===== src/rtl/set_cond_pipe.sv =====
// Two-stage pipelined set-on-condition unit: SEQ/SNE/SLT/SGT/SLE/SGE on signed or
// unsigned WIDTH-bit operands. Produces {WIDTH-1 zeros, cond} with valid/ready on both sides.
module set_cond_pipe #(
   parameter int WIDTH = 32
) (
   input  logic             clk,
   input  logic             rst,
   input  logic             in_valid,
   output logic             in_ready,
   input  logic [2:0]       in_op,
   input  logic             in_unsigned,
   input  logic [WIDTH-1:0] in_a,
   input  logic [WIDTH-1:0] in_b,
   output logic             out_valid,
   input  logic             out_ready,
   output logic [WIDTH-1:0] out_set,
   output logic             out_illegal
);

   typedef enum logic [2:0] {
      OP_SEQ = 3'b000,
      OP_SNE = 3'b001,
      OP_SLT = 3'b010,
      OP_SGT = 3'b011,
      OP_SLE = 3'b100,
      OP_SGE = 3'b101
   } op_e;

   // Stage 1 registers
   logic             s1_valid;
   logic [2:0]       s1_op;
   logic             s1_unsigned;
   logic [WIDTH-1:0] s1_a;
   logic [WIDTH-1:0] s1_b;

   // Stage 2 valid (out_set / out_illegal are the stage 2 data registers)
   logic             s2_valid;

   logic             s1_adv;
   logic             s2_adv;
   logic             s1_move;

   logic [WIDTH:0]   ext_a;
   logic [WIDTH:0]   ext_b;
   logic [WIDTH:0]   diff;
   logic             lt;
   logic             eq;
   logic             cond;
   logic             illegal;

   assign s2_adv    = !s2_valid || out_ready;
   assign s1_adv    = !s1_valid || s2_adv;
   assign s1_move   = s1_valid && s2_adv;
   assign in_ready  = s1_adv;
   assign out_valid = s2_valid;

   // One extra bit keeps the subtract from overflowing, so the top bit is the true sign.
   always_comb begin
      ext_a = {(s1_unsigned ? 1'b0 : s1_a[WIDTH-1]), s1_a};
      ext_b = {(s1_unsigned ? 1'b0 : s1_b[WIDTH-1]), s1_b};
      diff  = ext_a - ext_b;
      lt    = diff[WIDTH];
      eq    = (s1_a == s1_b);
   end

   // NOTE: every output of a combinational block gets a default first, so no path can infer a latch.
   always_comb begin
      cond    = 1'b0;
      illegal = 1'b0;
      case (s1_op)
         OP_SEQ:  cond = eq;
         OP_SNE:  cond = !eq;
         OP_SLT:  cond = lt;
         OP_SGT:  cond = !lt && !eq;
         OP_SLE:  cond = lt || eq;
         OP_SGE:  cond = !lt;
         default: illegal = 1'b1;
      endcase
   end

   // NOTE: operand registers are qualified by s1_valid, so they need no reset; only control and outputs clear.
   always_ff @(posedge clk) begin
      if (in_valid && in_ready) begin
         s1_op       <= in_op;
         s1_unsigned <= in_unsigned;
         s1_a        <= in_a;
         s1_b        <= in_b;
      end
   end

   // NOTE: sequential state uses non-blocking assignments so every register samples pre-edge values.
   always_ff @(posedge clk) begin
      if (rst) begin
         s1_valid    <= 1'b0;
         s2_valid    <= 1'b0;
         out_set     <= '0;
         out_illegal <= 1'b0;
      end else begin
         if (s1_adv) s1_valid <= in_valid;
         if (s2_adv) s2_valid <= s1_valid;
         if (s1_move) begin
            out_set     <= {{(WIDTH-1){1'b0}}, cond};
            out_illegal <= illegal;
         end
      end
   end

endmodule


===== config.mk =====
export PLATFORM = ihp-sg13g2
export DESIGN_NAME = set_cond_pipe
export DESIGN_NICKNAME = d
export VERILOG_FILES = /design/src/rtl/set_cond_pipe.sv
export SDC_FILE = /design/constraint.sdc
export NUM_CORES = 1
export LEC_CHECK = 0
export BUFFER_PORTS_ARGS = -buffer_cell sg13g2_buf_2
export CAP_MARGIN = 20
export CORE_UTILIZATION = 58
export DETAILED_ROUTE_END_ITERATION = 10
export GPL_TIMING_DRIVEN = 0
export PLACE_DENSITY = 0.88
export SYNTH_ARGS = -nofsm -noshare
export SYNTH_HDL_FRONTEND = slang
export SYNTH_SLANG_ARGS = --single-unit

===== constraint.sdc =====
create_clock -name clk -period 2.2 [get_ports clk]
set_input_delay 0.22 -clock clk [delete_from_list [all_inputs] [get_ports clk]]
set_output_delay 0.22 -clock clk [all_outputs]
set_load 0.03 [all_outputs]

### Yosys cells after proc, flatten, opt, wreduce, memory -nomap -nowiden

Cells that the tools add are included.

| storage, ports and cells | value |
|---|---|
| register bits after elaboration | 72 |
| input bits | 72 |
| output and inout port bits | 35 |

| cells by class | value |
|---|---|
| reductions and logical operators | 12 |
| $add $sub $neg | 1 |
| equal/unequal tests | 6 |
| multiplexer cells | 4 |

Operators by type and width:

| cell | count |
|---|---|
| $sub 33x33->33 | 1 |
| $eq 32x32->1 | 1 |
| $eq 3x2->1 const B | 2 |
| $eq 3x3->1 const B | 2 |
| $pmux 1 s6 | 1 |
| $reduce_or 6->1 | 1 |
| $logic_not 1->1 | 4 |
| $eq 3x1->1 const B | 1 |
| $logic_and 1x1->1 | 3 |
| $logic_not 3->1 | 1 |
| $logic_or 1x1->1 | 3 |
| $mux 1 | 3 |

### Logic depth before layout (Yosys ltp)

Gate-level depths: netlist of the first run.

| depth | value |
|---|---|
| depth in word-level cells | 5 |
| mapped depth | 10 |
| gate-level depth less buffers | 10 |

### Least setup slack after synthesis of the first run

No wires, ideal clock.

| path | value |
|---|---|
| kind | reg2reg |
| start point | register s1_a[23] |
| end point | register out_set[0] |
| path buffers | 0 |
| period minus slack after synthesis | 1.509 ns |
| arrival | 1.387 ns |
| stages on the path, launching flop included | 11 |
| slack | 0.691 ns |
| library setup time | 0.122 ns |
| path through | dfrbpq_1 xor2_1 nor4_2 and3_1 nand4_1 a221oi_1 or4_2 xnor2_1 mux2_1 a221oi_1 nor3_1 |

| on the way | value |
|---|---|
| longest elaborated chain between the ends | 4 |
| elaborated cells between the ends (all ways) | 7 |
| classes of those cells | 1 x add/sub; 1 x eq/ne; 1 x mux; 4 x reduce/logical |

RTL lines:

| item | line | RTL |
|---|---|---|
| start: declaration | 33 | `logic [WIDTH-1:0] s1_a;` |
| start signal: assignment | 86 | `s1_a <= in_a;` |
| $sub 33x33->33 / $eq 32x32->1 (equally long branches) | 61, 63 |  |
| $logic_not 1->1 (on tied branches) | 74, 76, 72 |  |
| $logic_and 1x1->1 | 74 | `OP_SGT: cond = !lt && !eq;` |
| $pmux 1 s6 (*) | 70 | `case (s1_op)` |
| end signal: assignment | 102 | `out_set <= {{(WIDTH-1){1'b0}}, cond};` |
| end: declaration | 16 | `output logic [WIDTH-1:0] out_set,` |

Every way passes the cells marked *; elsewhere a longest branch is shown, timed or not.
A chain may end at the register's enable or synchronous reset.

### Worst setup path in the final report of the first run

| path | value |
|---|---|
| start point | register s1_b[7] |
| end point | register out_set[0] |

| on the way | value |
|---|---|
| longest elaborated chain between the ends | 4 |
| elaborated cells between the ends (all ways) | 7 |
| classes of those cells | 1 x add/sub; 1 x eq/ne; 1 x mux; 4 x reduce/logical |

RTL lines:

| item | line | RTL |
|---|---|---|
| start: declaration | 34 | `logic [WIDTH-1:0] s1_b;` |
| start signal: assignment | 87 | `s1_b <= in_b;` |
| $sub 33x33->33 / $eq 32x32->1 (equally long branches) | 61, 63 |  |
| $logic_not 1->1 (on tied branches) | 74, 76, 72 |  |
| $logic_and 1x1->1 | 74 |  |
| $pmux 1 s6 (*) | 70 |  |

Marked as above.

==> key figures, run 1 <==
Synthesis
  • Synthesized cell area: ~6700 um2
  • Main synth FF type: dfrbpq_1
  • Synth Warn #: 1
  • Most frequent cell after synthesis: dfrbpq_1
  • Yosys top cell area share: 0.5274
  • Post-synthesis sequential area ratio: 0.5274
  • #FFs+latches synth: 72
  • Syn avg cell area: 19.39 um2
  • Distinct cells, synth: 33
  • Synth Instances: approximately 350
  • Commonest cells post-synth: 72 x dfrbpq_1, 68 x mux2_1, 38 x buf_1
  • Cell taking the most area after synthesis: dfrbpq_1
  • Top cells by area, synth: dfrbpq_1 53%, mux2_1 18%, buf_1 4.1%

Placed design
  • Post-DP HPWL: 10.35 mm
  • Port Buf Inserts: 75
  • Gpl congestion: 0.5063
  • DP Worst Slack: 0.3044 ns

STA
  • Worst slew pin tran: 0.2681 ns
  • Period utilisation layout: 0.8185
  • Rel. slew slack: 0.8931
  • Highest clock rate: 555.3 MHz
  • Setup-failing EPs final: 0
  • Final hold vios: 0
  • Slew Limit Fails: 0
  • Minimum clock period: 1.801 ns
  • RSZ-0062 raised after global routing: false
  • Max-fanout violation count: 1
  • PnR worst setup slack: 0.3993 ns
  • Setup_tns: 0 ns
  • Worst Skew: 0.002401 ns

Clocking
  • H-tree levels: 4
  • CTS root buf: buf_4
  • CTS sink count: 72
  • Worst-skew pair later-pin latency: 0.33 ns
  • Post-CTS sizing: 0
  • # Post-CTS Setup Buffers: 0
  • Worst-path clk slew: 0.03 ns
  • CTS tree: done
  • Num CTS Buffers: 17
  • Clock tree buffer depth: 2
  • Hold Buf Count CTS: 0

Finish
  • Number of fill cells: 482
  • Share of layout cells above drive strength 1: 0.1808
  • Fin nets: 619
  • Post-Route Utilization: 0.7580
  • Ant diodes: 0
  • Register area: ~3500 um2
  • Multi-input logic area: 2762 um2
  • Layout area overhead: 28.40%

Die
  • Die height: 142.4 um
  • Core Rows: 28
  • Die W: 142.4 um
  • I/O Pins: between 100 and 150
  • Initial core utilization: 0.5903
  • Number of well taps: 0
  • Die area: 20270 um2
  • Core area: 11330 um2

Job
  • Max-cap viol count: 0

Global routing
  • Global-route wire length before repair: 19.12 mm
  • Largest net degree at the start of global routing: 17
  • Antenna violations before repair: 0
  • Tot GR Track Use: 0.08667
  • GRT overflow: 0
  • Vias in the first global route: 2875

Worst setup path
  • Crit path buffers/inverters: 0
  • Crit-path slowest cell: and4_2
  • CP Class: reg2reg
  • CP top delay family: simple AND/OR/NAND/NOR gates
  • Setup slack, reg-to-reg: 0.40 ns
  • Setup crit start kind: flop
  • Most frequent cell on the critical path: a221oi_1
  • Worst-path cell chain: xor2_1 > nor3_1 > and4_2 > a221oi_1 > a221oi_1 > or4_2 > xnor2_1 > mux2_1 > a221oi_1 > nor3_1
  • Largest stage delay on the critical path: 0.23 ns
  • Critical path fanouts, max: 3
  • Crit path DAT: 2.01 ns
  • WP data required: 2.41 ns
  • Setup crit end kind: flop

Drt
  • # DRC: 0
  • DR iter-0 viols: ~170
  • ANT nets after route: 0
  • Length of routed Metal3 wiring: just under 5 mm
  • Vias per cell: 4.953
  • Wl on Metal2: 7.314 mm
  • Uppermost layer routed: Metal4
  • Final Routed Wirelength: 12.48 mm
  • Pre-antenna DRT Iters: 4
  • Vias: 2739
  • Wire length on Metal4: 289 um
  • DR WL/cell: 22.56 um

Outcome
  • Outcome: finished, violations left
  • Failing checks: max-fanout violations

Power
  • Overall Power: 3.313 mW
  • Pwr/cell area: 385.8 nW/um2
  • VDD IR max: between 5 and 6 mV
  • Pleak: between 200 and 250 nW

Hold path
  • Hold WC Path Type: in2reg
-- final cells by class --
cell class | count | share of cell area
flip-flops and latches | 72 | 0.4107
tie cells | 103 | 0.08705
multi-input cells | 213 | 0.3216
clock buffers | 17 | 0.04564
repair buffers | 82 | 0.08515
clock inverters | 8 | 0.005071
plain buffers | 38 | 0.03211
inverters | 20 | 0.01268
-- through the flow --
| stage | area (um2) | hold WS [ns] | instances |
|---|---|---|---|
| final | 8588 | 0.02702 | 553 |
| after detailed placement | 8152 | 0.2894 | 528 |
| after floorplan | 7421 | 0.2727 | 446 |
| after global placement | 8101 | 0.2807 | 521 |
| after global routing | 8588 | 0.001679 | 553 |
| after CTS | 8588 | 0.02072 | 553 |
-- worst register-to-register path, stage delays in order (launching register included) --
cell and delay [ns]:
dfrbpq_1 0.21, xor2_1 0.12, nor3_1 0.21, and4_2 0.23
a221oi_1 0.09, a221oi_1 0.17, or4_2 0.17, xnor2_1 0.11
mux2_1 0.18, a221oi_1 0.13, nor3_1 0.06
-- sequential cells by signal, indices dropped and copies added (netlist names) --
name,flops
out_illegal,1
out_set,1
out_valid,1
s1_a,32
s1_b,32
s1_op,3
s1_unsigned,1
s1_valid,1
-- cell families (layout without fill, tap and decap cells) --
kind of cell	Yosys count	in the layout	synth area share
buffers and inverters	58	165	0.05752
AND/OR/NAND/NOR	97	97	0.1419
XOR/XNOR	14	14	0.03039
other	2	103	0.002170
AO/OA/AOI/OAI	33	33	0.05316
multiplexers	69	69	0.1875
flip-flops	72	72	0.5274
-- where the power goes --
part	internal, mW	total (mW)	switching, mW
Clock	0.558	0.909	0.350
Combinational	0.230	0.428	0.198
Sequential	1.90	1.98	0.0786
Total	2.69	3.31	0.627
-- metal layers --
metal,up-vias,track usage
Metal4,0,0.0006916
Metal2,1151,0.2381
Metal1,1536,-
Metal3,52,0.1215
Metal5,-,0
-- cells in the final DEF, fill, tap and decap left out, types with 4 or more instances in the layout --
cell and count:
o21ai_1 12, buf_2 75, mux2_1 68, a221oi_1 8, nand2b_1 24, tielo 31
nand2_1 11, inv_1 28, nor4_1 4, dfrbpq_1 72, nand3_1 8, buf_1 45
xnor2_1 8, buf_8 16, tiehi 72, nand4_1 4, nor2b_1 16, nor2_1 6
nor3_1 4, a21oi_1 8, xor2_1 6
-- worst paths after layout --
path	depth (start not counted)	to	from
worst min register to register	2	out_illegal$_SDFFE_PP0P_	out_illegal$_SDFFE_PP0P_
worst max-delay path	10	out_set[0]$_SDFFE_PP0P_	s1_b[7]$_DFFE_PP_
worst max register to register	10	out_set[0]$_SDFFE_PP0P_	s1_b[7]$_DFFE_PP_
worst min-delay path	2	out_illegal$_SDFFE_PP0P_	rst
No activity file was read; power rests on OpenSTA's default activity.
==> inputs of run 2 (changes only) <==
CORE_UTILIZATION = 54   (was 58)
PLACE_DENSITY = 0.82   (was 0.88)
clock period = 1.7 ns   (was 2.2 ns; I/O delays follow)
==> run 2 against run 1 <==
  * Final cell count is 6.0% higher
  * Largest power group unchanged
  * Highest routed layer unchanged
  * Maximum frequency is 1.5% higher
  * Power is 31% higher
  * Critical endpoint unchanged
  * The flow finishes with violations (max-fanout violations, negative setup slack)
==> key figures, run 2 (synthesis results as in run 1) <==
Global routing
  • Antenna violations before repair: 0 (unchanged)
  • GRT overflow: 0 (unchanged)
  • Tot GR Track Use: 0.08312 (-0.003551)
  • Vias in the first global route: 2950 (+2.6%)
  • Largest net degree at the start of global routing: 17 (unchanged)
  • Global-route wire length before repair: 19.63 mm (+2.7%)

Worst setup path
  • Crit path DAT: 1.99 ns (-0.02 ns)
  • Setup slack, reg-to-reg: -0.07 ns (-0.47 ns)
  • Setup crit end kind: flop
  • Setup crit start kind: flop
  • RR Startpoint: s1_b[31]$_DFFE_PP_
  • Worst reg2reg path endpoint: out_set[0]$_SDFFE_PP0P_
  • Critical path fanouts, max: 3 (unchanged)
  • CP Class: reg2reg
  • WP data required: 1.91 ns (-0.50 ns)
  • R2R cell count: 11 (+1)

Clocking
  • Clock tree buffer depth: 2 (unchanged)
  • Worst-skew pair later-pin latency: 0.33 ns (about the same)
  • CTS sink count: 72 (unchanged)
  • Num CTS Buffers: 17 (unchanged)
  • CTS tree: done
  • CTS root buf: buf_4
  • H-tree levels: 4 (unchanged)
  • Worst-path clk slew: 0.03 ns (about the same)

Power
  • Sequential fraction of design power: 0.590 (-0.006)
  • Overall Power: 4.340 mW (+31%)
  • VDD IR max: 7.595 mV (+50%)
  • Pwr/cell area: 483.8 nW/um2 (+25%)
  • Clock share of power: 0.270 (-0.004)
  • Sw Ratio: 0.1895 (about the same)
  • Pleak: 258.3 nW (+13%)
  • Int Pwr: 3.517 mW (+31%)
  • Combinational Power Share: 0.140 (+0.011)
  • P_sw: 0.8224 mW (+31%)

Placed design
  • Port Buf Inserts: 75 (unchanged)
  • Inst Count DP: 528 (unchanged)
  • DP Area: 8152 um2 (unchanged)
  • Post-DP HPWL: 10.31 mm (-0.37%)
  • Gpl congestion: 0.5096 (+0.65%)

STA
  • Max-fanout violation count: 1 (unchanged)
  • Highest clock rate: 563.6 MHz (+1.5%)
  • Worst slew pin tran: 0.2725 ns (+0.004327 ns)
  • Minimum clock period: 1.774 ns (-0.02641 ns)
  • Setup_tns: -0.07429 ns (-0.07429 ns)
  • RSZ-0062 raised after global routing: true
  • Worst Skew: 0.003974 ns (+0.001573 ns)
  • Period utilisation layout: 1.044 (+0.2252)
  • PnR worst setup slack: -0.07429 ns (-0.4736 ns)
  • Rel. slew slack: 0.8913 (-0.001725)
  • Final hold vios: 0 (unchanged)
  • Setup-failing EPs final: 1 (+1)
  • Slew Limit Fails: 0 (unchanged)

Hold path
  • Hold Path End: s1_a[7]$_DFFE_PP_
  • Min-delay src: in_a[7]
  • Hold WC Path Type: in2reg
  • Hold path depth: 2 (unchanged)

Finish
  • Most frequent cells in the layout: 79 x buf_2, 72 x tiehi, 68 x mux2_1
  • Final std cells w/o fill: 586 (+6.0%)
  • Layout area overhead: 34.13%
  • Number of fill cells: 544 (+13%)
  • Ant diodes: 0 (unchanged)
  • Share of layout cells above drive strength 1: 0.2065 (+0.02565)
  • Most common cell after layout, fill and taps aside: buf_2
  • Top Registers: s1_a: 32 flops, s1_b: 32 flops, s1_op: 3 flops
  • Post-Route Utilization: 0.7380 (-0.01999)
  • Final instance area: 8970 um2 (+4.5%)
  • Fin nets: 652 (+5.3%)

Die
  • Core area: 12150 um2 (+7.3%)
  • Initial core utilization: 0.5502 (-0.04010)
  • Core Rows: 29 (+3.6%)
  • Number of well taps: 0 (unchanged)
  • I/O Pins: 107 (unchanged)
  • Die height: 146.3 um (+2.7%)
  • Die W: 146.3 um (+2.7%)
  • Die area: 21400 um2 (+5.6%)

Drt
  • Vias per cell: 4.852 (-2.0%)
  • Pre-antenna DRT Iters: 4 (unchanged)
  • DR WL/cell: 21.91 um (-2.9%)
  • # DRC: 0 (unchanged)
  • ANT nets after route: 0 (unchanged)
  • Vias: 2843 (+3.8%)
  • Final Routed Wirelength: 12.84 mm (+2.9%)
  • DR iter-0 viols: 121 (-27%)

Outcome
  • Failing checks: max-fanout violations, negative setup slack
  • Outcome: finished, violations left

Job
  • Max-cap viol count: 0 (unchanged)
==> run 2: power by group through the flow <==
| stage | clock network (mW) | logic (mW) | registers (mW) |
|---|---|---|---|
| 6_report | 1.17 | 0.606 | 2.56 |
| 5_1_grt | 1.27 | 0.663 | 2.58 |
| 4_1_cts | 1.19 | 0.574 | 2.56 |
| 3_5_place_dp | 0 | 0.541 | 2.57 |
| 3_3_place_gp | 0 | 0.516 | 2.57 |
| 2_1_floorplan | 0 | 0.416 | 2.54 |
==> run 2: critical path, cell delays in order (launching register included) <==
cell and delay [ns]:
dfrbpq_2 0.20, xor2_1 0.12, nor4_2 0.16, and3_1 0.15, nand4_1 0.11, buf_2 0.11
a221oi_1 0.13, or4_2 0.18, xnor2_1 0.10, mux2_1 0.18, a221oi_1 0.14, nor3_1 0.06
==> run 2: per-stage QoR <==
stage / hold slack, ns / setup slack, ns
after detailed placement: 0.2988 / -0.1683
final: 0.02992 / -0.07429
after CTS: 0.01407 / -0.05809
after global placement: 0.2786 / -0.1136
after floorplan: 0.2227 / 0.1914
after global routing: 0.003321 / -0.1678
==> run 2: routing by layer <==
metal | share of wire | routed length, um | track usage
Metal2 | 0.57 | 7355 | 0.2235
Metal3 | 0.41 | 5272 | 0.1217
Metal4 | 0.016 | 210 | 0
Metal5 | 0 | 0 | 0
==> run 2: how the worst max path moves through the flow <==
stage | start | to | slack, ns | cells past startpoint
after floorplan | s1_a[23]$_DFFE_PP_ | out_set[0]$_SDFFE_PP0P_ | 0.19 | 10
after global placement | s1_a[23]$_DFFE_PP_ | out_set[0]$_SDFFE_PP0P_ | -0.11 | 10
after detailed placement | s1_a[23]$_DFFE_PP_ | out_set[0]$_SDFFE_PP0P_ | -0.17 | 10
after CTS | s1_a[26]$_DFFE_PP_ | out_set[0]$_SDFFE_PP0P_ | -0.06 | 10
after global routing | s1_b[31]$_DFFE_PP_ | out_set[0]$_SDFFE_PP0P_ | -0.17 | 11
final | s1_b[31]$_DFFE_PP_ | out_set[0]$_SDFFE_PP0P_ | -0.07 | 11
==> run 2: cell type report <==
type                       instances  area [um2]  area share
tie                              103       747.5     0.08333
clock buffer                      17       391.9     0.04369
sequential                        72        3553      0.3960
timing repair buffer             115        1060      0.1181
multi-input combinational        213        2791      0.3111
clock inverter                     8       43.55    0.004854
inverter                          20       108.9     0.01214
buffer                            38       275.8     0.03074
==> run 2: what timing repair did <==
item / in CTS / in global routing
pin swaps: 15 / 8
setup buffers: 19 / 5
endpoints found under the hold margin: 4 / 8
setup endpoints to repair: 9 / 17
resized for setup: 16 / 4
hold buffers: 1 / 8
==> inputs of run 3 (changes only) <==
GPL_TIMING_DRIVEN = 1   (was 0)
PLACE_DENSITY = 0.79   (was 0.82)
SETUP_SLACK_MARGIN = 0.3   (was unset)
==> run 3 against run 2 <==
  * The flow finishes with violations (max-fanout violations)
  * Design area decreased by 4.1%
  * Global-route usage decreased by 0.47 points
  * Register-to-register slack improved by 0.10 ns
  * Power about the same
  * Critical path type unchanged
  * Critical path depth decreased by 1
  * Clock power increased by 5%
  * Combinational power decreased by 8.7%
  * Count of clock-buffer cells in the layout increased by 6
  * Sequential power about the same
  * Sequential share of layout area increased by 1.5 points
==> key figures, run 3 (synthesis results as in run 1) <==
Outcome
  • Outcome: finished, violations left
  • Failing checks: max-fanout violations

Finish
  • Number of fill cells: 550 (+1.1%)
  • Top Registers: s1_a: 32 flops, s1_b: 32 flops, s1_op: 3 flops
  • Share of layout cells above drive strength 1: 0.2056 (-0.0008772)
  • Most common cell after layout, fill and taps aside: buf_2
  • Layout area overhead: 28.62%
  • Most frequent cells in the layout: 75 x buf_2, 72 x tiehi, 68 x mux2_1, 68 x dfrbpq_1, 31 x tielo
  • Final std cells w/o fill: 535 (-8.7%)
  • Fin nets: 595 (-8.7%)
  • Post-Route Utilization: 0.7077 (-0.03030)
  • Ant diodes: 0 (unchanged)

STA
  • Minimum clock period: 1.673 ns (-0.1015 ns)
  • Worst slew pin tran: 0.2283 ns (-0.04414 ns)
  • Highest clock rate: 597.8 MHz (+6.1%)
  • Setup-failing EPs final: 0 (-1)
  • Period utilisation layout: 0.9840 (-0.05973)
  • Max-fanout violation count: 1 (unchanged)
  • Rel. slew slack: 0.9089 (+0.01760)
  • PnR worst setup slack: 0.02725 ns (+0.1015 ns)
  • Final hold vios: 0 (unchanged)
  • Slew Limit Fails: 0 (unchanged)
  • Worst Skew: 0.003949 ns (-0.00002514 ns)
  • RSZ-0062 raised after global routing: true

Die
  • Die area: 21400 um2 (unchanged)
  • Number of well taps: 0 (unchanged)
  • Die height: 146.3 um (unchanged)
  • Die W: 146.3 um (unchanged)
  • Core Rows: 29 (unchanged)
  • Initial core utilization: 0.5502 (unchanged)
  • I/O Pins: 107 (unchanged)
  • Core area: 12150 um2 (unchanged)

Global routing
  • Antenna violations before repair: 0 (unchanged)
  • Global-route wire length before repair: 18.61 mm (-5.2%)
  • Vias in the first global route: 2865 (-2.9%)
  • GRT overflow: 0 (unchanged)
  • Largest net degree at the start of global routing: 17 (unchanged)
  • Tot GR Track Use: 0.07845 (-0.004670)

Drt
  • # DRC: 0 (unchanged)
  • DR WL/cell: 22.07 um (+0.74%)
  • Pre-antenna DRT Iters: 5 (+1)
  • Final Routed Wirelength: 11.81 mm (-8.0%)
  • DR iter-0 viols: 127 (+5.0%)
  • ANT nets after route: 0 (unchanged)
  • Vias: 2694 (-5.2%)
  • Vias per cell: 5.036 (+3.8%)

Clocking
  • Worst-path clk slew: 0.03 ns (about the same)
  • CTS tree: done
  • Worst-skew pair later-pin latency: 0.33 ns (about the same)
  • CTS root buf: buf_4
  • Num CTS Buffers: 17 (unchanged)
  • H-tree levels: 4 (unchanged)
  • Clock tree buffer depth: 2 (unchanged)
  • CTS sink count: 72 (unchanged)

Worst setup path
  • Setup crit end kind: flop
  • WP data required: 1.91 ns (about the same)
  • Setup crit start kind: flop
  • Critical path fanouts, max: 4 (+1)
  • CP Class: reg2reg
  • Crit path DAT: 1.88 ns (-0.11 ns)

Power
  • Pleak: 280.3 nW (+8.5%)
  • Pwr/cell area: 505.0 nW/um2 (+4.4%)
  • VDD IR max: 6.811 mV (-10%)

Placed design
  • Gpl congestion: 0.4983 (-2.2%)
  • Port Buf Inserts: 75 (unchanged)
  • Post-DP HPWL: 9.525 mm (-7.6%)
  • Inst Count DP: 495 (-6.3%)
  • DP Worst Slack: -0.02412 ns (+0.1442 ns)

Job
  • Max-cap viol count: 0 (unchanged)

Hold path
  • Hold WC Path Type: in2reg
-- run 3: changes by cell type in the layout (fill, tap and decap cells not counted), sizes merged --
| cell | change |
|---|---|
| buf | -50 |
| dlygate4sd3 | -1 |
-- run 3: final timing paths --
path / startpoint / to / slack (ns) / depth (start not counted)
min reg2reg: out_set[0]$_SDFFE_PP0P_ / out_set[0]$_SDFFE_PP0P_ / 0.30 / 2
max reg2reg: s1_a[12]$_DFFE_PP_ / out_set[0]$_SDFFE_PP0P_ / 0.03 / 10
max: s1_a[12]$_DFFE_PP_ / out_set[0]$_SDFFE_PP0P_ / 0.03 / 10
min: in_b[8] / s1_b[8]$_DFFE_PP_ / 0.03 / 2
-- run 3: area by class of cell --
type                       count  area, um2  area share
tie                          103      747.5     0.08690
inverter                      20      108.9     0.01266
clock inverter                 8      43.55    0.005062
multi-input combinational    213       2794      0.3248
timing repair buffer          96      938.0      0.1090
clock buffer                  23      435.5     0.05062
sequential                    72       3534      0.4109
-- run 3: layer usage --
layer	vias up	GRT usage	wire length [um]
Metal4	3	0	283
Metal1	1496	-	-
Metal3	64	0.1182	5002
Metal5	-	0	14
Metal2	1131	0.2064	6506
-- run 3: repair_timing --
action | CTS | global route
gates resized for setup | 3 | 2
endpoints found under the setup margin | 1 | 1
setup buffers | 0 | 1
cloned | 0 | 0
hold buffers | 1 | 7
pin swaps | 2 | 2
hold endpoints to repair | 4 | 7
-- run 3: power breakdown --
group | switching (mW) | total (mW) | internal [mW]
logic | 0.251 | 0.553 | 0.302
clock network | 0.473 | 1.23 | 0.762
registers | 0.0981 | 2.56 | 2.46
-- run 3: per-stage QoR --
stage | hold WS, ns | total power, mW | setup TNS, ns | area (um2)
floorplan | 0.2227 | 2.964 | 0 | 7435
global placement | 0.2863 | 3.082 | 0 | 7956
detailed placement | 0.2969 | 3.104 | -0.02412 | 7956
CTS | 0.004258 | 4.355 | 0 | 8477
global route | 0.00009476 | 4.523 | -0.08804 | 8602
finish | 0.02977 | 4.344 | 0 | 8602
-- run 3: critical path: stages (launching register included) --
cell and delay (ns):
dfrbpq_2 0.19, nor2b_2 0.10, a221oi_1 0.16, o21ai_1 0.14
a22oi_1 0.13, a221oi_1 0.10, or4_2 0.27, xnor2_1 0.10
mux2_1 0.18, a221oi_1 0.14, nor3_1 0.06
